$ cat config.mk
export PLATFORM = ihp-sg13g2
export DESIGN_NAME = code_lock_fsm_flat
export DESIGN_NICKNAME = d
export VERILOG_FILES = /design/src/rtl/code_lock_if.sv /design/src/rtl/code_lock_fsm.sv /design/src/flat_wrapper.sv
export SDC_FILE = /design/constraint.sdc
export NUM_CORES = 1
export LEC_CHECK = 0
export ABC_CLOCK_PERIOD_IN_PS = 1200
export BUFFER_PORTS_ARGS = -buffer_cell sg13g2_buf_2
export CAP_MARGIN = 0
export CORE_MARGIN = 25
export CORE_UTILIZATION = 49
export CTS_CLUSTER_DIAMETER = 80
export CTS_CLUSTER_SIZE = 8
export DETAILED_ROUTE_END_ITERATION = 10
export PLACE_DENSITY = 0.72
export SKIP_CTS_REPAIR_TIMING = 1
export SYNTH_ARGS = -nofsm -noshare
export SYNTH_HDL_FRONTEND = slang
export SYNTH_SLANG_ARGS = --single-unit
$ cat constraint.sdc
create_clock -name clk -period 1.2 [get_ports clk]
set_input_delay 0.24 -clock clk [delete_from_list [all_inputs] [get_ports clk]]
set_output_delay 0.24 -clock clk [all_outputs]
set_load 0.01 [all_outputs]
$ cat src/rtl/code_lock_if.sv
// ---------------------------------------------------------------------------
// code_lock_if
// Bundles the keypad-side controls and the lock status outputs of
// code_lock_fsm into one interface.
//
// Signals:
//   key_valid  - single-cycle strobe; key_digit is valid
//   key_digit  - digit value, DIGIT_W bits
//   clear      - abort the current entry
//   relock     - end the unlock window early
//   prog_req   - request programming mode (only honoured while unlocked)
//   unlocked   - actuator enable
//   locked_out - lockout active
//   prog_mode  - programming in progress
//   fail_cnt   - consecutive failures, $clog2(MAX_FAIL+1) bits
//   digit_cnt  - digits captured in current entry, $clog2(CODE_LEN+1) bits
//   state      - 00 IDLE, 01 UNLOCK, 10 LOCKOUT, 11 PROG
//
// Modports:
//   master - keypad/actuator side: drives controls, observes status
//   slave  - the lock controller itself
// ---------------------------------------------------------------------------
interface code_lock_if #(
    parameter int DIGIT_W  = 4,
    parameter int CODE_LEN = 4,
    parameter int MAX_FAIL = 3
);
    localparam int FAIL_W = $clog2(MAX_FAIL + 1);
    localparam int CNT_W  = $clog2(CODE_LEN + 1);

    logic               key_valid;
    logic [DIGIT_W-1:0] key_digit;
    logic               clear;
    logic               relock;
    logic               prog_req;
    logic               unlocked;
    logic               locked_out;
    logic               prog_mode;
    logic [FAIL_W-1:0]  fail_cnt;
    logic [CNT_W-1:0]   digit_cnt;
    logic [1:0]         state;

    // Keypad / supervisor side
    modport master (
        output key_valid, key_digit, clear, relock, prog_req,
        input  unlocked, locked_out, prog_mode, fail_cnt, digit_cnt, state
    );

    // Lock controller side
    modport slave (
        input  key_valid, key_digit, clear, relock, prog_req,
        output unlocked, locked_out, prog_mode, fail_cnt, digit_cnt, state
    );
endinterface

$ cat src/rtl/code_lock_fsm.sv
// ---------------------------------------------------------------------------
// code_lock_fsm
// Keypad lock controller. A CODE_LEN-digit code is entered one digit per
// key strobe. A correct code opens the lock for UNLOCK_CYC cycles, MAX_FAIL
// consecutive wrong codes force a LOCKOUT_CYC-cycle lockout, and while
// unlocked the code can be reprogrammed. The first-entered digit is the most
// significant digit of the code register.
//
// Ports:
//   clk  - clock, rising edge
//   rst  - synchronous, active-low reset
//   bus  - code_lock_if.slave: key_valid, key_digit, clear, relock,
//          prog_req in; unlocked, locked_out, prog_mode, fail_cnt,
//          digit_cnt, state out (all registered or decoded from state)
// ---------------------------------------------------------------------------
module code_lock_fsm #(
    parameter int                             DIGIT_W      = 4,
    parameter int                             CODE_LEN     = 4,
    parameter int                             MAX_FAIL     = 3,
    parameter int                             LOCKOUT_CYC  = 16,
    parameter int                             UNLOCK_CYC   = 8,
    parameter logic [CODE_LEN*DIGIT_W-1:0]    DEFAULT_CODE = 16'h1234
) (
    input logic          clk,
    input logic          rst,
    code_lock_if.slave   bus
);
    localparam int CODE_W  = CODE_LEN * DIGIT_W;
    localparam int FAIL_W  = $clog2(MAX_FAIL + 1);
    localparam int CNT_W   = $clog2(CODE_LEN + 1);
    localparam int TMAX    = (LOCKOUT_CYC > UNLOCK_CYC) ? LOCKOUT_CYC : UNLOCK_CYC;
    localparam int TIMER_W = (TMAX > 1) ? $clog2(TMAX) : 1;

    typedef enum logic [1:0] {
        ST_IDLE    = 2'b00,
        ST_UNLOCK  = 2'b01,
        ST_LOCKOUT = 2'b10,
        ST_PROG    = 2'b11
    } state_t;

    state_t              state;
    logic [CODE_W-1:0]   code_reg;
    logic [CODE_W-1:0]   shadow;
    logic [FAIL_W-1:0]   fail_cnt;
    logic [CNT_W-1:0]    digit_cnt;
    logic [TIMER_W-1:0]  timer;
    logic                mismatch;

    logic [DIGIT_W-1:0]  exp_digit;
    logic                digit_miss;
    logic                last_digit;
    logic [CODE_W-1:0]   next_shadow;

    // Per-strobe helpers: the stored digit the current key is compared
    // against, whether this strobe completes an entry, and the shadow
    // register with the incoming digit shifted in at the bottom (so the
    // first digit ends up most significant after CODE_LEN strobes).
    always_comb begin
        exp_digit   = code_reg[DIGIT_W*(CODE_LEN-1-int'(digit_cnt)) +: DIGIT_W];
        digit_miss  = (bus.key_digit != exp_digit);
        last_digit  = (digit_cnt == CNT_W'(CODE_LEN - 1));
        next_shadow = CODE_W'({shadow, bus.key_digit});
    end

    // Main controller. A single timer serves both the unlock window and
    // the lockout: it is loaded with length-1 on entry and the state is
    // left on the edge where it reads zero, giving exactly length cycles.
    always_ff @(posedge clk) begin
        if (!rst) begin
            state     <= ST_IDLE;
            code_reg  <= DEFAULT_CODE;
            shadow    <= '0;
            fail_cnt  <= '0;
            digit_cnt <= '0;
            timer     <= '0;
            mismatch  <= 1'b0;
        end else begin
            case (state)
                ST_IDLE: begin
                    if (bus.clear) begin
                        digit_cnt <= '0;
                        mismatch  <= 1'b0;
                    end else if (bus.key_valid) begin
                        if (last_digit) begin
                            digit_cnt <= '0;
                            mismatch  <= 1'b0;
                            if (!mismatch && !digit_miss) begin
                                state    <= ST_UNLOCK;
                                fail_cnt <= '0;
                                timer    <= TIMER_W'(UNLOCK_CYC - 1);
                            end else if (fail_cnt >= FAIL_W'(MAX_FAIL - 1)) begin
                                state    <= ST_LOCKOUT;
                                fail_cnt <= FAIL_W'(MAX_FAIL);
                                timer    <= TIMER_W'(LOCKOUT_CYC - 1);
                            end else begin
                                fail_cnt <= fail_cnt + FAIL_W'(1);
                            end
                        end else begin
                            digit_cnt <= digit_cnt + CNT_W'(1);
                            mismatch  <= mismatch | digit_miss;
                        end
                    end
                end

                ST_UNLOCK: begin
                    if (bus.relock) begin
                        state <= ST_IDLE;
                    end else if (bus.prog_req) begin
                        state     <= ST_PROG;
                        digit_cnt <= '0;
                        shadow    <= '0;
                    end else if (timer == '0) begin
                        state <= ST_IDLE;
                    end else begin
                        timer <= timer - TIMER_W'(1);
                    end
                end

                ST_LOCKOUT: begin
                    if (timer == '0) begin
                        state    <= ST_IDLE;
                        fail_cnt <= '0;
                    end else begin
                        timer <= timer - TIMER_W'(1);
                    end
                end

                ST_PROG: begin
                    if (bus.clear) begin
                        state     <= ST_IDLE;
                        digit_cnt <= '0;
                    end else if (bus.key_valid) begin
                        shadow <= next_shadow;
                        if (last_digit) begin
                            code_reg  <= next_shadow;
                            state     <= ST_IDLE;
                            digit_cnt <= '0;
                        end else begin
                            digit_cnt <= digit_cnt + CNT_W'(1);
                        end
                    end
                end

                default: begin
                    state     <= ST_IDLE;
                    digit_cnt <= '0;
                    mismatch  <= 1'b0;
                end
            endcase
        end
    end

    // Status outputs are straight decodes of registered state
    assign bus.state      = state;
    assign bus.unlocked   = (state == ST_UNLOCK);
    assign bus.locked_out = (state == ST_LOCKOUT);
    assign bus.prog_mode  = (state == ST_PROG);
    assign bus.fail_cnt   = fail_cnt;
    assign bus.digit_cnt  = digit_cnt;
endmodule

$ cat src/flat_wrapper.sv
// flat-port wrapper written by rule: the top's interface ports become plain ports
module code_lock_fsm_flat 
#(
    parameter int                             DIGIT_W      = 4,
    parameter int                             CODE_LEN     = 4,
    parameter int                             MAX_FAIL     = 3,
    parameter int                             LOCKOUT_CYC  = 16,
    parameter int                             UNLOCK_CYC   = 8,
    parameter logic [CODE_LEN*DIGIT_W-1:0]    DEFAULT_CODE = 16'h1234
)
  (clk, rst, bus_key_valid, bus_key_digit, bus_clear, bus_relock, bus_prog_req, bus_unlocked, bus_locked_out, bus_prog_mode, bus_fail_cnt, bus_digit_cnt, bus_state);
  code_lock_if #(.DIGIT_W(DIGIT_W), .CODE_LEN(CODE_LEN), .MAX_FAIL(MAX_FAIL)) bus_i ();
  input logic clk;
  input logic rst;
  input wire logic [$bits(bus_i.key_valid)-1:0] bus_key_valid;
  input wire logic [$bits(bus_i.key_digit)-1:0] bus_key_digit;
  input wire logic [$bits(bus_i.clear)-1:0] bus_clear;
  input wire logic [$bits(bus_i.relock)-1:0] bus_relock;
  input wire logic [$bits(bus_i.prog_req)-1:0] bus_prog_req;
  output wire logic [$bits(bus_i.unlocked)-1:0] bus_unlocked;
  output wire logic [$bits(bus_i.locked_out)-1:0] bus_locked_out;
  output wire logic [$bits(bus_i.prog_mode)-1:0] bus_prog_mode;
  output wire logic [$bits(bus_i.fail_cnt)-1:0] bus_fail_cnt;
  output wire logic [$bits(bus_i.digit_cnt)-1:0] bus_digit_cnt;
  output wire logic [$bits(bus_i.state)-1:0] bus_state;
  assign bus_i.key_valid = bus_key_valid;
  assign bus_i.key_digit = bus_key_digit;
  assign bus_i.clear = bus_clear;
  assign bus_i.relock = bus_relock;
  assign bus_i.prog_req = bus_prog_req;
  assign bus_unlocked = bus_i.unlocked;
  assign bus_locked_out = bus_i.locked_out;
  assign bus_prog_mode = bus_i.prog_mode;
  assign bus_fail_cnt = bus_i.fail_cnt;
  assign bus_digit_cnt = bus_i.digit_cnt;
  assign bus_state = bus_i.state;
  code_lock_fsm #(.DIGIT_W(DIGIT_W), .CODE_LEN(CODE_LEN), .MAX_FAIL(MAX_FAIL), .LOCKOUT_CYC(LOCKOUT_CYC), .UNLOCK_CYC(UNLOCK_CYC), .DEFAULT_CODE(DEFAULT_CODE)) u_core (.clk(clk), .rst(rst), .bus(bus_i));
endmodule
$ cat ihp-sg13g2_excerpts/config.mk
# Some lines of ihp-sg13g2/config.mk
# The design's config.mk overrides what is set with ?=.
export DONT_USE_CELLS += \
sg13g2_lgcp_1 \
sg13g2_sighold \
sg13g2_slgcp_1 \
sg13g2_dfrbp_2
export IO_PLACER_V ?= Metal2
export IO_PLACER_H ?= Metal3
export CORE_MARGIN ?= 17.5
export PLACE_DENSITY ?= 0.65
export MIN_ROUTING_LAYER    ?= Metal2
export MAX_ROUTING_LAYER    ?= Metal5
$ cat ihp-sg13g2_excerpts/tech.lef
# Some lines of ihp-sg13g2/lef/sg13g2_tech.lef
LAYER Metal1
  TYPE ROUTING ;
  DIRECTION HORIZONTAL ;
  PITCH 0.42 ;
  WIDTH 0.16 ;
END Metal1
LAYER Metal2
  TYPE ROUTING ;
  DIRECTION VERTICAL ;
  PITCH 0.48 ;
  WIDTH 0.20 ;
END Metal2
LAYER Metal3
  TYPE ROUTING ;
  DIRECTION HORIZONTAL ;
  PITCH 0.42 ;
  WIDTH 0.20 ;
END Metal3
LAYER Metal4
  TYPE ROUTING ;
  DIRECTION VERTICAL ;
  PITCH 0.48 ;
  WIDTH 0.20 ;
END Metal4
LAYER Metal5
  TYPE ROUTING ;
  DIRECTION HORIZONTAL ;
  PITCH 0.42 ;
  WIDTH 0.20 ;
END Metal5
# Some lines of ihp-sg13g2/lef/sg13g2_stdcell.lef
SITE CoreSite
  CLASS CORE ;
  SIZE 0.48 BY 3.78 ;
END CoreSite
$ cat ihp-sg13g2_excerpts/setRC.tcl
# Some lines of ihp-sg13g2/setRC.tcl
# Resistance in kohm and capacitance in pF, per um of wire. Final timing uses extracted values instead.
set_layer_rc -layer Metal2 -resistance 2.53519E-03 -capacitance 1.69121E-04
set_layer_rc -layer Metal3 -resistance 1.54329E-03 -capacitance 1.82832E-04
set_layer_rc -layer Metal4 -resistance 6.31424E-04 -capacitance 1.66454E-04
set_layer_rc -layer Metal5 -resistance 6.84051E-04 -capacitance 8.57431E-05
set_wire_rc -signal -resistance 2.07259E-03 -capacitance 1.73072E-04
set_wire_rc -clock -resistance 2.48603E-03 -capacitance 1.44812E-04
$ cat ihp-sg13g2_excerpts/cells.lib
/* An excerpt, not the whole library; the values are those that the flow read. Cells: for some kinds
   of gate, the type with the most instances after synthesis of the first run. It also covers part
   of the worst setup path after synthesis of the first run. Delay tables are given for some arcs of
   that path. Where several tables fit an arc's edges, the slowest sets its delay; tables that set
   no delay on this path are left out. Other cells, attributes and tables are omitted. */
/* ihp-sg13g2/lib/sg13g2_stdcell_typ_1p20V_25C.lib */
library (sg13g2_stdcell_typ_1p20V_25C) {
  delay_model : table_lookup;
  capacitive_load_unit (1,pf);
  leakage_power_unit : "1pW";
  time_unit : "1ns";
  voltage_unit : "1V";
  input_threshold_pct_fall : 50;
  input_threshold_pct_rise : 50;
  nom_temperature : 25;
  nom_voltage : 1.2;
  output_threshold_pct_fall : 50;
  output_threshold_pct_rise : 50;
  slew_lower_threshold_pct_fall : 20;
  slew_lower_threshold_pct_rise : 20;
  slew_upper_threshold_pct_fall : 80;
  slew_upper_threshold_pct_rise : 80;
  operating_conditions (sg13g2_stdcell_typ_1p20V_25C) {
    process : 1;
    temperature : 25;
    voltage : 1.2;
  }
  lu_table_template (TIMING_DELAY_7x7ds1) {
    variable_1 : input_net_transition;
    variable_2 : total_output_net_capacitance;
  }
  cell (sg13g2_a21oi_1) {
    area : 9.072;
    cell_leakage_power : 114.477;
    pin (Y) {
      direction : "output";
      function : "!((A1*A2)+B1)";
    }
    pin (A1) {
      direction : "input";
      capacitance : 0.00301392;
      rise_capacitance : 0.00298592;
      fall_capacitance : 0.00304192;
    }
    pin (A2) {
      direction : "input";
      capacitance : 0.00304949;
      rise_capacitance : 0.00309582;
      fall_capacitance : 0.00300316;
    }
    pin (B1) {
      direction : "input";
      capacitance : 0.00287829;
      rise_capacitance : 0.0029488;
      fall_capacitance : 0.00280779;
    }
  }
  cell (sg13g2_a221oi_1) {
    area : 14.5152;
    pin (Y) {
      direction : "output";
      function : "!((A1*A2)+(B1*B2)+C1)";
      timing () {
        related_pin : "A2";
        timing_sense : negative_unate;
        timing_type : combinational;
        when : "(A1 * B1 * !B2 * !C1)";
        cell_rise (TIMING_DELAY_7x7ds1) {
          index_1 ("0.0186, 0.0966, 0.174, 0.3294, 0.6408, 1.263, 2.5074");
          index_2 ("0.001, 0.0234, 0.039, 0.0648, 0.108, 0.18, 0.3");
          values ( \
            "0.118621, 0.318279, 0.455509, 0.682144, 1.06126, 1.69295, 2.74547", \
            "0.148888, 0.349803, 0.48724, 0.714417, 1.09371, 1.72585, 2.77782", \
            "0.16945, 0.373222, 0.510878, 0.738071, 1.11769, 1.74922, 2.80309", \
            "0.200227, 0.415539, 0.554807, 0.782205, 1.16219, 1.79458, 2.84683", \
            "0.241427, 0.486626, 0.633852, 0.867223, 1.24912, 1.88153, 2.93511", \
            "0.2868, 0.592015, 0.759565, 1.01333, 1.41199, 2.05194, 3.10514", \
            "0.339234, 0.742133, 0.949066, 1.24206, 1.68704, 2.36914, 3.44898" \
          );
        }
      }
    }
    pin (A1) {
      direction : "input";
      capacitance : 0.00296655;
      rise_capacitance : 0.00294125;
      fall_capacitance : 0.00299185;
    }
    pin (A2) {
      direction : "input";
      capacitance : 0.00300247;
      rise_capacitance : 0.00305076;
      fall_capacitance : 0.00295419;
    }
    pin (B1) {
      direction : "input";
      capacitance : 0.00292453;
      rise_capacitance : 0.00291621;
      fall_capacitance : 0.00293285;
    }
    pin (B2) {
      direction : "input";
      capacitance : 0.00302059;
      rise_capacitance : 0.00308525;
      fall_capacitance : 0.00295594;
    }
    pin (C1) {
      direction : "input";
      capacitance : 0.0028559;
      rise_capacitance : 0.00293337;
      fall_capacitance : 0.00277843;
    }
  }
  cell (sg13g2_dfrbpq_1) {
    area : 48.9888;
    cell_leakage_power : 510.516;
    pin (Q) {
      direction : "output";
      function : "IQ";
    }
    pin (CLK) {
      direction : "input";
      capacitance : 0.00276968;
      rise_capacitance : 0.00296935;
      fall_capacitance : 0.00253673;
    }
    pin (D) {
      direction : "input";
      capacitance : 0.00141962;
      rise_capacitance : 0.00140953;
      fall_capacitance : 0.00142972;
    }
    pin (RESET_B) {
      direction : "input";
      capacitance : 0.00508666;
      rise_capacitance : 0.00509659;
      fall_capacitance : 0.00507838;
    }
    ff (IQ,IQN) {
      clear : "RESET_B'";
      clocked_on : "CLK";
      next_state : "D";
    }
  }
  cell (sg13g2_nand2_1) {
    area : 7.2576;
    cell_leakage_power : 81.2456;
    pin (Y) {
      direction : "output";
      function : "!(A*B)";
    }
    pin (A) {
      direction : "input";
      capacitance : 0.00288593;
      rise_capacitance : 0.00292764;
      fall_capacitance : 0.00284422;
    }
    pin (B) {
      direction : "input";
      capacitance : 0.00297812;
      rise_capacitance : 0.00309603;
      fall_capacitance : 0.0028602;
    }
  }
  cell (sg13g2_o21ai_1) {
    area : 9.072;
    cell_leakage_power : 126.64;
    pin (Y) {
      direction : "output";
      function : "!((A1+A2)*B1)";
      timing () {
        related_pin : "A2";
        timing_sense : negative_unate;
        timing_type : combinational;
        cell_fall (TIMING_DELAY_7x7ds1) {
          index_1 ("0.0186, 0.0966, 0.174, 0.3294, 0.6408, 1.263, 2.5074");
          index_2 ("0.001, 0.0234, 0.039, 0.0648, 0.108, 0.18, 0.3");
          values ( \
            "0.0393224, 0.133673, 0.19786, 0.304057, 0.481726, 0.777599, 1.27088", \
            "0.0625656, 0.168741, 0.233757, 0.340186, 0.518086, 0.81456, 1.30742", \
            "0.0752713, 0.197652, 0.26575, 0.373535, 0.551716, 0.848064, 1.34173", \
            "0.0903018, 0.244209, 0.320506, 0.435625, 0.617644, 0.914489, 1.40805", \
            "0.105905, 0.314431, 0.408094, 0.540585, 0.739224, 1.04678, 1.54334", \
            "0.119384, 0.412472, 0.536391, 0.703169, 0.938571, 1.28172, 1.80436", \
            "0.127418, 0.532428, 0.707497, 0.935265, 1.23622, 1.65535, 2.25106" \
          );
        }
      }
    }
    pin (A1) {
      direction : "input";
      capacitance : 0.00337155;
      rise_capacitance : 0.00346418;
      fall_capacitance : 0.00327892;
    }
    pin (A2) {
      direction : "input";
      capacitance : 0.0033406;
      rise_capacitance : 0.00352754;
      fall_capacitance : 0.00315366;
    }
    pin (B1) {
      direction : "input";
      capacitance : 0.00320963;
      rise_capacitance : 0.00329962;
      fall_capacitance : 0.00311964;
    }
  }
}
[Use of the excerpt's cells after synthesis of the first run]
Instances and area
  nand2_1: count 42, area of all instances 304.8 µm²
  dfrbpq_1: count 40, area of all instances 1959.6 µm²
  a21oi_1: count 30, area of all instances 272.2 µm²
  o21ai_1: count 26, area of all instances 235.9 µm²
  a221oi_1: count 6, area of all instances 87.1 µm²
  types not in the excerpt (21): count 115, area of all instances 1162.8 µm²
  all cells: count 259, area of all instances 4022.3 µm²

[Worst setup path after synthesis of the first run, arc by arc]
OpenSTA, ideal clock, no wires.
Launch
  path type: flip-flop to flip-flop
  clock arrival at the launching flip-flop: 0.0000 ns
Arcs
  dfrbpq_1: timing arc CLK to Q, transitions rise to rise, input transition 0.0000 ns, fanout 2, output load 0.0273 pF, arc delay 0.2234 ns, arrival at the output 0.2234 ns
  buf_16: timing arc A to X, transitions rise to rise, input transition 0.1189 ns, fanout 9, output load 0.0546 pF, arc delay 0.1115 ns, arrival at the output 0.3349 ns
  mux4_1: timing arc S0 to X, transitions rise to fall, input transition 0.0319 ns, fanout 3, output load 0.0111 pF, arc delay 0.2382 ns, arrival at the output 0.5731 ns
  nor2_1: timing arc A to Y, transitions fall to rise, input transition 0.0633 ns, fanout 1, output load 0.0035 pF, arc delay 0.0708 ns, arrival at the output 0.6438 ns
  o21ai_1: timing arc A2 to Y, transitions rise to fall, input transition 0.0560 ns, fanout 2, output load 0.0059 pF, arc delay 0.0724 ns, arrival at the output 0.7162 ns
  a221oi_1: timing arc A2 to Y, transitions fall to rise, input transition 0.0676 ns, fanout 4, output load 0.0134 pF, arc delay 0.2483 ns, arrival at the output 0.9645 ns
  o21ai_1: timing arc A1 to Y, transitions rise to fall, input transition 0.2346 ns, fanout 1, output load 0.0029 pF, arc delay 0.1092 ns, arrival at the output 1.0737 ns
  a221oi_1: timing arc B1 to Y, transitions fall to rise, input transition 0.0630 ns, fanout 1, output load 0.0014 pF, arc delay 0.1143 ns, arrival at the output 1.1880 ns
At the end point
  arrival: 1.1880 ns
  data required time: 1.0619 ns
  slack: -0.1261 ns

==> results of run 1 <==
==> cell type report <==
class,instances,area [µm²]
multi-input cells,193,1870
flip-flops and latches,40,1970
tie cells,40,290
inverters,9,50.8
clock buffers,16,181
fillers,416,2710
repair buffers,82,735
==> cells in the mapped netlist, types with 3 or more instances <==
| cell | number | area [µm²] |
|---|---|---|
| a21oi_1 | 30 | 272 |
| a221oi_1 | 6 | 87.1 |
| a22oi_1 | 5 | 54.2 |
| and2_1 | 7 | 63.5 |
| buf_1 | 13 | 94.3 |
| dfrbpq_1 | 40 | 1960 |
| inv_1 | 9 | 49.0 |
| mux4_1 | 4 | 152 |
| nand2_1 | 42 | 305 |
| nand2b_1 | 3 | 27.2 |
| nand3_1 | 19 | 172 |
| nand3b_1 | 3 | 38.1 |
| nor2_1 | 18 | 131 |
| nor2b_1 | 7 | 63.5 |
| nor3_1 | 8 | 72.6 |
| o21ai_1 | 26 | 236 |
| or2_1 | 8 | 72.6 |
==> cells in the final DEF, fill, tap and decap left out, types with 2 or more instances in the layout <==
cell	synthesis	routed
buf_1	13	54
nand2_1	42	41
tiehi	1	40
dfrbpq_1	40	36
a21oi_1	30	30
o21ai_1	26	26
buf_2	2	26
nand3_1	19	19
nor2_1	18	16
buf_4	0	15
inv_1	9	8
or2_1	8	8
nor2b_1	7	7
nor3_1	8	7
a221oi_1	6	6
a22oi_1	5	5
and2_1	7	5
mux4_1	4	4
dfrbpq_2	0	4
nand2b_1	3	3
nand3b_1	3	3
buf_8	0	3
nor2_2	0	2
and2_2	0	2
xnor2_1	2	2
==> where the power goes <==
group / internal (µW) / switching [µW]
combinational: 51.1 / 73.9
clock: 341 / 326
sequential: 1780 / 4.69
total: 2170 / 404
==> metal layers <==
metal   wire length [µm]  vias to the layer above  track usage [%]  share of wire [%]
Metal1                 -                     1127                -                  -
Metal2              4180                     1001             14.4                 52
Metal3              3510                       97             8.91                 43
Metal4               409                        0            0.118                5.1
Metal5                 0                        -                0                  0
==> metrics by stage <==
| step | hold slack (ns) | utilization, % | instance area, µm² | setup WS (ns) | std cells |
|---|---|---|---|---|---|
| 2_1_floorplan | 0.274 | - | 4310 | -0.0729 | 298 |
| 3_3_place_gp | 0.289 | 61.1 | 4760 | -0.128 | 354 |
| 3_5_place_dp | 0.293 | 61.1 | 4760 | -0.167 | 354 |
| 4_1_cts | 0.233 | 63.4 | 4950 | -0.218 | 370 |
| 5_1_grt | 0.225 | 65.3 | 5090 | -0.315 | 380 |
| 6_report | 0.240 | 65.3 | 5090 | -0.235 | 380 |
==> cell families (layout without fill, tap and decap cells) <==
| family | after synthesis | in the layout | synth area share, % |
|---|---|---|---|
| AOI/OAI and AO/OA | 68 | 68 | 16.5 |
| other | 1 | 40 | 0.180 |
| xor gates and xnor gates | 2 | 2 | 0.722 |
| buffers and inverters | 25 | 107 | 5.14 |
| DFF | 40 | 40 | 48.7 |
| muxes | 4 | 4 | 3.79 |
| and+or+nand+nor | 119 | 119 | 25.0 |
==> final timing paths <==
| kind | start | endpoint | cells past startpoint |
|---|---|---|---|
| worst max-delay path | u_core.bus.digit_cnt[0]$_SDFFE_PN0P_ | u_core.bus.state[0]$_SDFFE_PN0P_ | 8 |
| worst max register to register | u_core.bus.digit_cnt[0]$_SDFFE_PN0P_ | u_core.bus.state[0]$_SDFFE_PN0P_ | 8 |
| worst min register to register | u_core.shadow[10]$_SDFFE_PN0P_ | u_core.code_reg[14]$_SDFFE_PN0P_ | 2 |
| worst min-delay path | rst | u_core.code_reg[2]$_SDFFE_PN1P_ | 2 |
==> critical path: cells and delay by family, from the launching register on <==
family / cells / cell delay (ns)
AND/OR/NAND/NOR: 1 / 0.06
flip-flops: 1 / 0.25
multiplexers: 1 / 0.28
AO/OA/AOI/OAI: 3 / 0.40
XOR/XNOR: 1 / 0.10
buffers and inverters: 2 / 0.22
==> reports/results.ini, run 1 <==
[run_status]
run_status=finished with violations
violations=negative setup slack

[floorplan]
die_area_um2=19800
pin_count=20
tap_cells=0
rows=23
die_w_um=141
die_h_um=141
initial_core_util_pct=51.5
coreArea_um2=7800

[global_route]
grt_pass1_wl_um=12800
grt_usage_pct=5.70
antenna_found_initial=0
grt_overflow_total=0
grt_max_degree=9
grt_pass1_vias=2161

[worst_setup_path]
crit_arrival_ns=1.55
worstSetupStartpointType=register
crit_path_max_fanout=5
critPathCaptureType=register
crit_slowest_cell=mux4_1
rrSetupSlack_ns=-0.24
worstPathCellList=mux4_1 > xnor2_1 > a22oi_1 > a221oi_1 > buf_2 > buf_8 > a221oi_1 > nor2_1
slowest_delay_ns=0.28
cp.required_ns=1.31
path_class=reg2reg
cpMostUsedCell=a221oi_1

[finish]
final_nets=385
largest_register_ffs=16
antennaDiodeCount=0
drive_above_1_share_pct=15.0
area_growth_syn_to_layout_pct=26.7

[sta]
fmax_mhz=697
clock_skew_ns=0.00708
drv_fanout=0
worst_slew_pin_slew_ns=0.260
period_share_pct=120
rsz0062_at_grt=true
final.setup.tns_ns=-3.57
setup_violations=25
drv_slew=0
relSlewSlack_pct=89.6
hold_viol_final=0
fin_crit_ns=1.44
fin_ws_ns=-0.235

[drt]
drt-initial-drc-count=224
avgRoutedWirePerCell_um=21.3
vias=2225
firstDrtPassIters=4
drcViolationCount=0
viasPerCell=5.86
wl_um=8100
ant_nets=0

[pwr]
ir_drop_mv=4.01
total_power_uw=2580
power.density_nw_per_um2=505
leakagePower_uw=0.192

[worst_hold_path]
hp-class=in2reg

[logic_synthesis]
ys_seq_area_share_pct=48.7
synth_warnings=1
syn_area_um2=4020
synth_flop_cell=dfrbpq_1
ys_ff_latch=40
syn_avg_cell_area_um2=15.5
ys_types=26
syn_inst=259

[place]
io_buffers=19
place_hpwl_um=6140
gp_congestion=0.481

[cts]
cts_root_buf=buf_4
insertion_delay_ns=0.23
clock_sinks=40
cts_buffers=9
clkTransAtPathRegs_ns=0.05
cts_tree=built
htree_num_levels=3
clk_path_buf_depth=2

[run]
cap_violations=0

No activity file was read; power rests on OpenSTA's default activity.
==> inputs of run 2 (changes only) <==
CORE_UTILIZATION = 35   (was 49)
PLACE_DENSITY = unset   (was 0.72)
==> run 2 against run 1 <==
  * Worst setup slack better by 0.055 ns
  * Maximum frequency grew 4.0%
  * Cell area shrank 2.1%
  * Global-route usage decreased by 1.0 points
  * The run still ends with negative setup slack unresolved
  * Clock skew down 0.0042 ns
  * Utilization fell by 19 points
  * Sequential power hardly changed
  * Non-clock buffer count fell by 12
  * Count of clock-buffer cells in the layout did not move
  * Largest cell class unchanged
  * Critical path type unchanged
  * Via count decreased by 7.7%
  * Sequential share of layout area rose by 0.78 points
==> reports/results.ini, run 2 (same netlist as run 1, synthesis figures left out) <==
[run_status]
run_status=finished with violations
violations=negative setup slack

[floorplan]
initial_core_util_pct=37.0
coreArea_um2=10900
rows=27
die_w_um=157
tap_cells=0
pin_count=20
die_area_um2=24700
die_h_um=157

[finish]
utilization_pct=45.9
drive_above_1_share_pct=14.9
area_growth_syn_to_layout_pct=24.0
final_common_cell=buf_1
antennaDiodeCount=0
final_cell_mix=buf_1, nand2_1, tiehi
final_nets=373
n_fill_cell=674
largest_register_ffs=16

[drt]
ant_nets=0
wl_um=7810
firstDrtPassIters=4
drt-initial-drc-count=150
drcViolationCount=0
vias=2053
viasPerCell=5.58
avgRoutedWirePerCell_um=21.2

[worst_setup_path]
cp.required_ns=1.29
slowest_delay_ns=0.30
crit_slowest_cell=mux4_1
critPathCaptureType=register
crit_arrival_ns=1.47
r2r_end=u_core.bus.fail_cnt[1]$_SDFFE_PN0P_
worstPathCellList=mux4_1 > xnor2_1 > a22oi_1 > a221oi_1 > buf_2 > or2_1 > a221oi_1
rr_startpoint=u_core.bus.digit_cnt[0]$_SDFFE_PN0P_
rrSetupSlack_ns=-0.18
cpMostUsedCell=a221oi_1
path_class=reg2reg
worstRegToRegCells=7
worstPathBufferInverterCount=1
worstSetupStartpointType=register
cpLargestDelayFamily=compound AO/OA/AOI/OAI gates
crit_path_max_fanout=5

[cts]
cts_root_buf=buf_4
clkTransAtPathRegs_ns=0.04
clk_path_buf_depth=2
insertion_delay_ns=0.23
cts_tree=built
htree_num_levels=3
cts_buffers=9
clock_sinks=40

[sta]
worst_slew_pin_slew_ns=0.228
setup_violations=9
fmax_mhz=724
final.setup.tns_ns=-1.41
drv_slew=0
drv_fanout=0
period_share_pct=115
hold_viol_final=0
fin_ws_ns=-0.180
clock_skew_ns=0.00285
relSlewSlack_pct=90.9
fin_crit_ns=1.38
rsz0062_at_grt=true

[pwr]
power.density_nw_per_um2=513
leakagePower_uw=0.384
ir_drop_mv=4.58

[place]
gp_congestion=0.492
io_buffers=19
place_hpwl_um=6250
place_ws_ns=-0.157

[worst_hold_path]
hold_depth=3
min_to=u_core.bus.digit_cnt[2]$_SDFFE_PN0P_
holdCritStartpoint=rst
hp-class=in2reg

[run]
cap_violations=0

[global_route]
grt_pass1_vias=2010
grt_usage_pct=4.67
grt_pass1_wl_um=12700
grt_max_degree=9
antenna_found_initial=0
grt_overflow_total=0

==> run 2: cell types whose count changed in the layout (fill, tap and decap cells not counted), sizes merged <==
cell,change
buf,-12
==> run 2: worst max-delay path by stage <==
| stage | from | slack [ns] | to | cells after the start |
|---|---|---|---|---|
| after floorplan | u_core.bus.digit_cnt[0]$_SDFFE_PN0P_ | -0.07 | u_core.timer[2]$_SDFFE_PN0P_ | 7 |
| after global routing | u_core.bus.digit_cnt[0]$_SDFFE_PN0P_ | -0.29 | u_core.timer[2]$_SDFFE_PN0P_ | 7 |
| after global placement | u_core.bus.digit_cnt[0]$_SDFFE_PN0P_ | -0.1 | u_core.bus.fail_cnt[1]$_SDFFE_PN0P_ | 7 |
| final | u_core.bus.digit_cnt[0]$_SDFFE_PN0P_ | -0.18 | u_core.bus.fail_cnt[1]$_SDFFE_PN0P_ | 7 |
| after detailed placement | u_core.bus.digit_cnt[0]$_SDFFE_PN0P_ | -0.16 | u_core.bus.fail_cnt[1]$_SDFFE_PN0P_ | 7 |
| after CTS | u_core.bus.digit_cnt[0]$_SDFFE_PN0P_ | -0.18 | u_core.timer[1]$_SDFFE_PN0P_ | 7 |
==> run 2: layout make-up <==
type                    count  area, µm²  share of cell area, %
multi-input cells         193       1870                   37.4
repair buffers             70        637                   12.8
clock buffers              16        181                   3.64
inverters                   9       49.0                  0.982
flip-flops and latches     40       1970                   39.4
tie cells                  40        290                   5.82
==> run 2: routing by layer <==
metal   global-route usage [%]  vias to the layer above  routed length (µm)
Metal4                       0                        2                 188
Metal2                    12.4                      893                4300
Metal3                    6.93                       48                3310
Metal1                       -                     1110                   -
Metal5                       0                        -                  11
==> run 2: per-stage QoR <==
stage | power (µW) | hold slack [ns] | cells | area (µm²)
finish | 2560 | 0.228 | 368 | 4990
CTS | 2590 | 0.221 | 367 | 4940
global placement | 1920 | 0.282 | 351 | 4750
global route | 2660 | 0.209 | 368 | 4990
detailed placement | 1920 | 0.289 | 351 | 4750
floorplan | 1880 | 0.274 | 298 | 4310
==> run 2: worst min-delay path, cell delays in order <==
cell	delay, ns
buf_2	0.11
nand2_1	0.05
a21oi_1	0.03
==> run 2: where the power goes <==
part	switching [µW]	total, µW	internal [µW]
registers	4.77	1780	1780
logic	71.5	118	46.8
clock network	318	659	340
==> inputs of run 3 (changes only) <==
BUFFER_PORTS_ARGS = unset   (was -buffer_cell sg13g2_buf_2)
DONT_BUFFER_PORTS = 1   (was unset)
==> run 3 against run 2 <==
  * The run still ends with negative setup slack unresolved
  * Cell area decreased by 4.7%
  * Final cell count is 7.9% lower
  * Power is 1.2% lower
  * Worst setup slack gained 0.025 ns
  * Clock power barely moved
  * First-iteration DRC count shrank 19%
==> reports/results.ini, run 3 (same netlist as run 1, synthesis figures left out) <==
[global_route]
grt_pass1_vias=1988
grt_overflow_total=0
grt_pass1_wl_um=12100
grt_max_degree=15
grt_usage_pct=4.41
antenna_found_initial=0

[worst_setup_path]
critPathCaptureType=register
cpMostUsedCell=a221oi_1
worstPathBufferInverterCount=1
path_class=reg2reg
worstPathCellList=mux4_1 > xnor2_1 > a22oi_1 > a221oi_1 > buf_2 > or2_1 > a221oi_1
cp.required_ns=1.29
worstSetupStartpointType=register
crit_path_max_fanout=5
crit_slowest_cell=mux4_1
cpLargestDelayFamily=compound AO/OA/AOI/OAI gates
crit_arrival_ns=1.45
slowest_delay_ns=0.29

[floorplan]
die_w_um=157
coreArea_um2=10900
tap_cells=0
die_area_um2=24700
die_h_um=157
pin_count=20
initial_core_util_pct=37.0
rows=27

[finish]
utilization_pct=43.7
n_fill_cell=696
final_area_um2=4760
final_nets=344
area_growth_syn_to_layout_pct=18.3
largest_register_ffs=16
antennaDiodeCount=0
final_common_cell=nand2_1
final_cell_mix=nand2_1, tiehi, dfrbpq_1
drive_above_1_share_pct=10.0

[run_status]
violations=negative setup slack
run_status=finished with violations

[place]
place_hpwl_um=5920
placed_area_um2=4530
io_buffers=0
gp_congestion=0.491
place_ws_ns=-0.152

[drt]
drt-initial-drc-count=122
viasPerCell=5.69
avgRoutedWirePerCell_um=22.2
drcViolationCount=0
wl_um=7530
vias=1930
ant_nets=0
firstDrtPassIters=4

[cts]
clkTransAtPathRegs_ns=0.05
clk_path_buf_depth=2
clock_sinks=40
cts_root_buf=buf_4
cts_buffers=9
htree_num_levels=3
cts_tree=built
insertion_delay_ns=0.23

[sta]
drv_fanout=0
period_share_pct=113
rsz0062_at_grt=true
drv_slew=0
fin_crit_ns=1.36
fmax_mhz=738
fin_ws_ns=-0.155
final.setup.tns_ns=-1.08
hold_viol_final=0
worst_slew_pin_slew_ns=0.240
relSlewSlack_pct=90.4
clock_skew_ns=0.00873
setup_violations=9

[pwr]
leakagePower_uw=0.394
total_power_uw=2530
ir_drop_mv=8.36
power.density_nw_per_um2=532

[worst_hold_path]
hp-class=in2reg

[run]
cap_violations=0

## run 3: final timing paths
kind,slack [ns],cells past startpoint,endpoint,from
setup / recovery,-0.16,7,u_core.bus.fail_cnt[1]$_SDFFE_PN0P_,u_core.bus.digit_cnt[0]$_SDFFE_PN0P_
hold / removal,0.09,1,u_core.code_reg[4]$_SDFFE_PN1P_,rst
setup reg to reg,-0.16,7,u_core.bus.fail_cnt[1]$_SDFFE_PN0P_,u_core.bus.digit_cnt[0]$_SDFFE_PN0P_
hold reg to reg,0.30,2,u_core.code_reg[14]$_SDFFE_PN0P_,u_core.shadow[10]$_SDFFE_PN0P_
## run 3: final cells by class
class,count,area [µm²],area share [%]
Clock buffer,16,181,3.81
Tie cell,40,290,6.10
Sequential cell,40,1960,41.3
Multi-Input combinational cell,193,1860,39.2
Inverter,9,49.0,1.03
Timing Repair Buffer,41,410,8.62
## run 3: metal layers
| metal | track usage [%] | up-vias | wire (µm) |
|---|---|---|---|
| Metal1 | - | 1047 | - |
| Metal2 | 11.3 | 852 | 4130 |
| Metal3 | 6.70 | 31 | 3230 |
| Metal4 | 0.168 | 0 | 171 |
| Metal5 | 0 | - | 0 |
## run 3: power by group
part           switching (µW)  internal, µW
Sequential               4.49          1780
Combinational            53.3          36.6
Clock                     317           340
Total                     375          2160
## run 3: through the flow
step / hold WS, ns / instances
final: 0.0863 / 339
after global routing: 0.0721 / 339
after CTS: 0.0831 / 338
after detailed placement: 0.285 / 322
after global placement: 0.284 / 322
after floorplan: 0.274 / 298
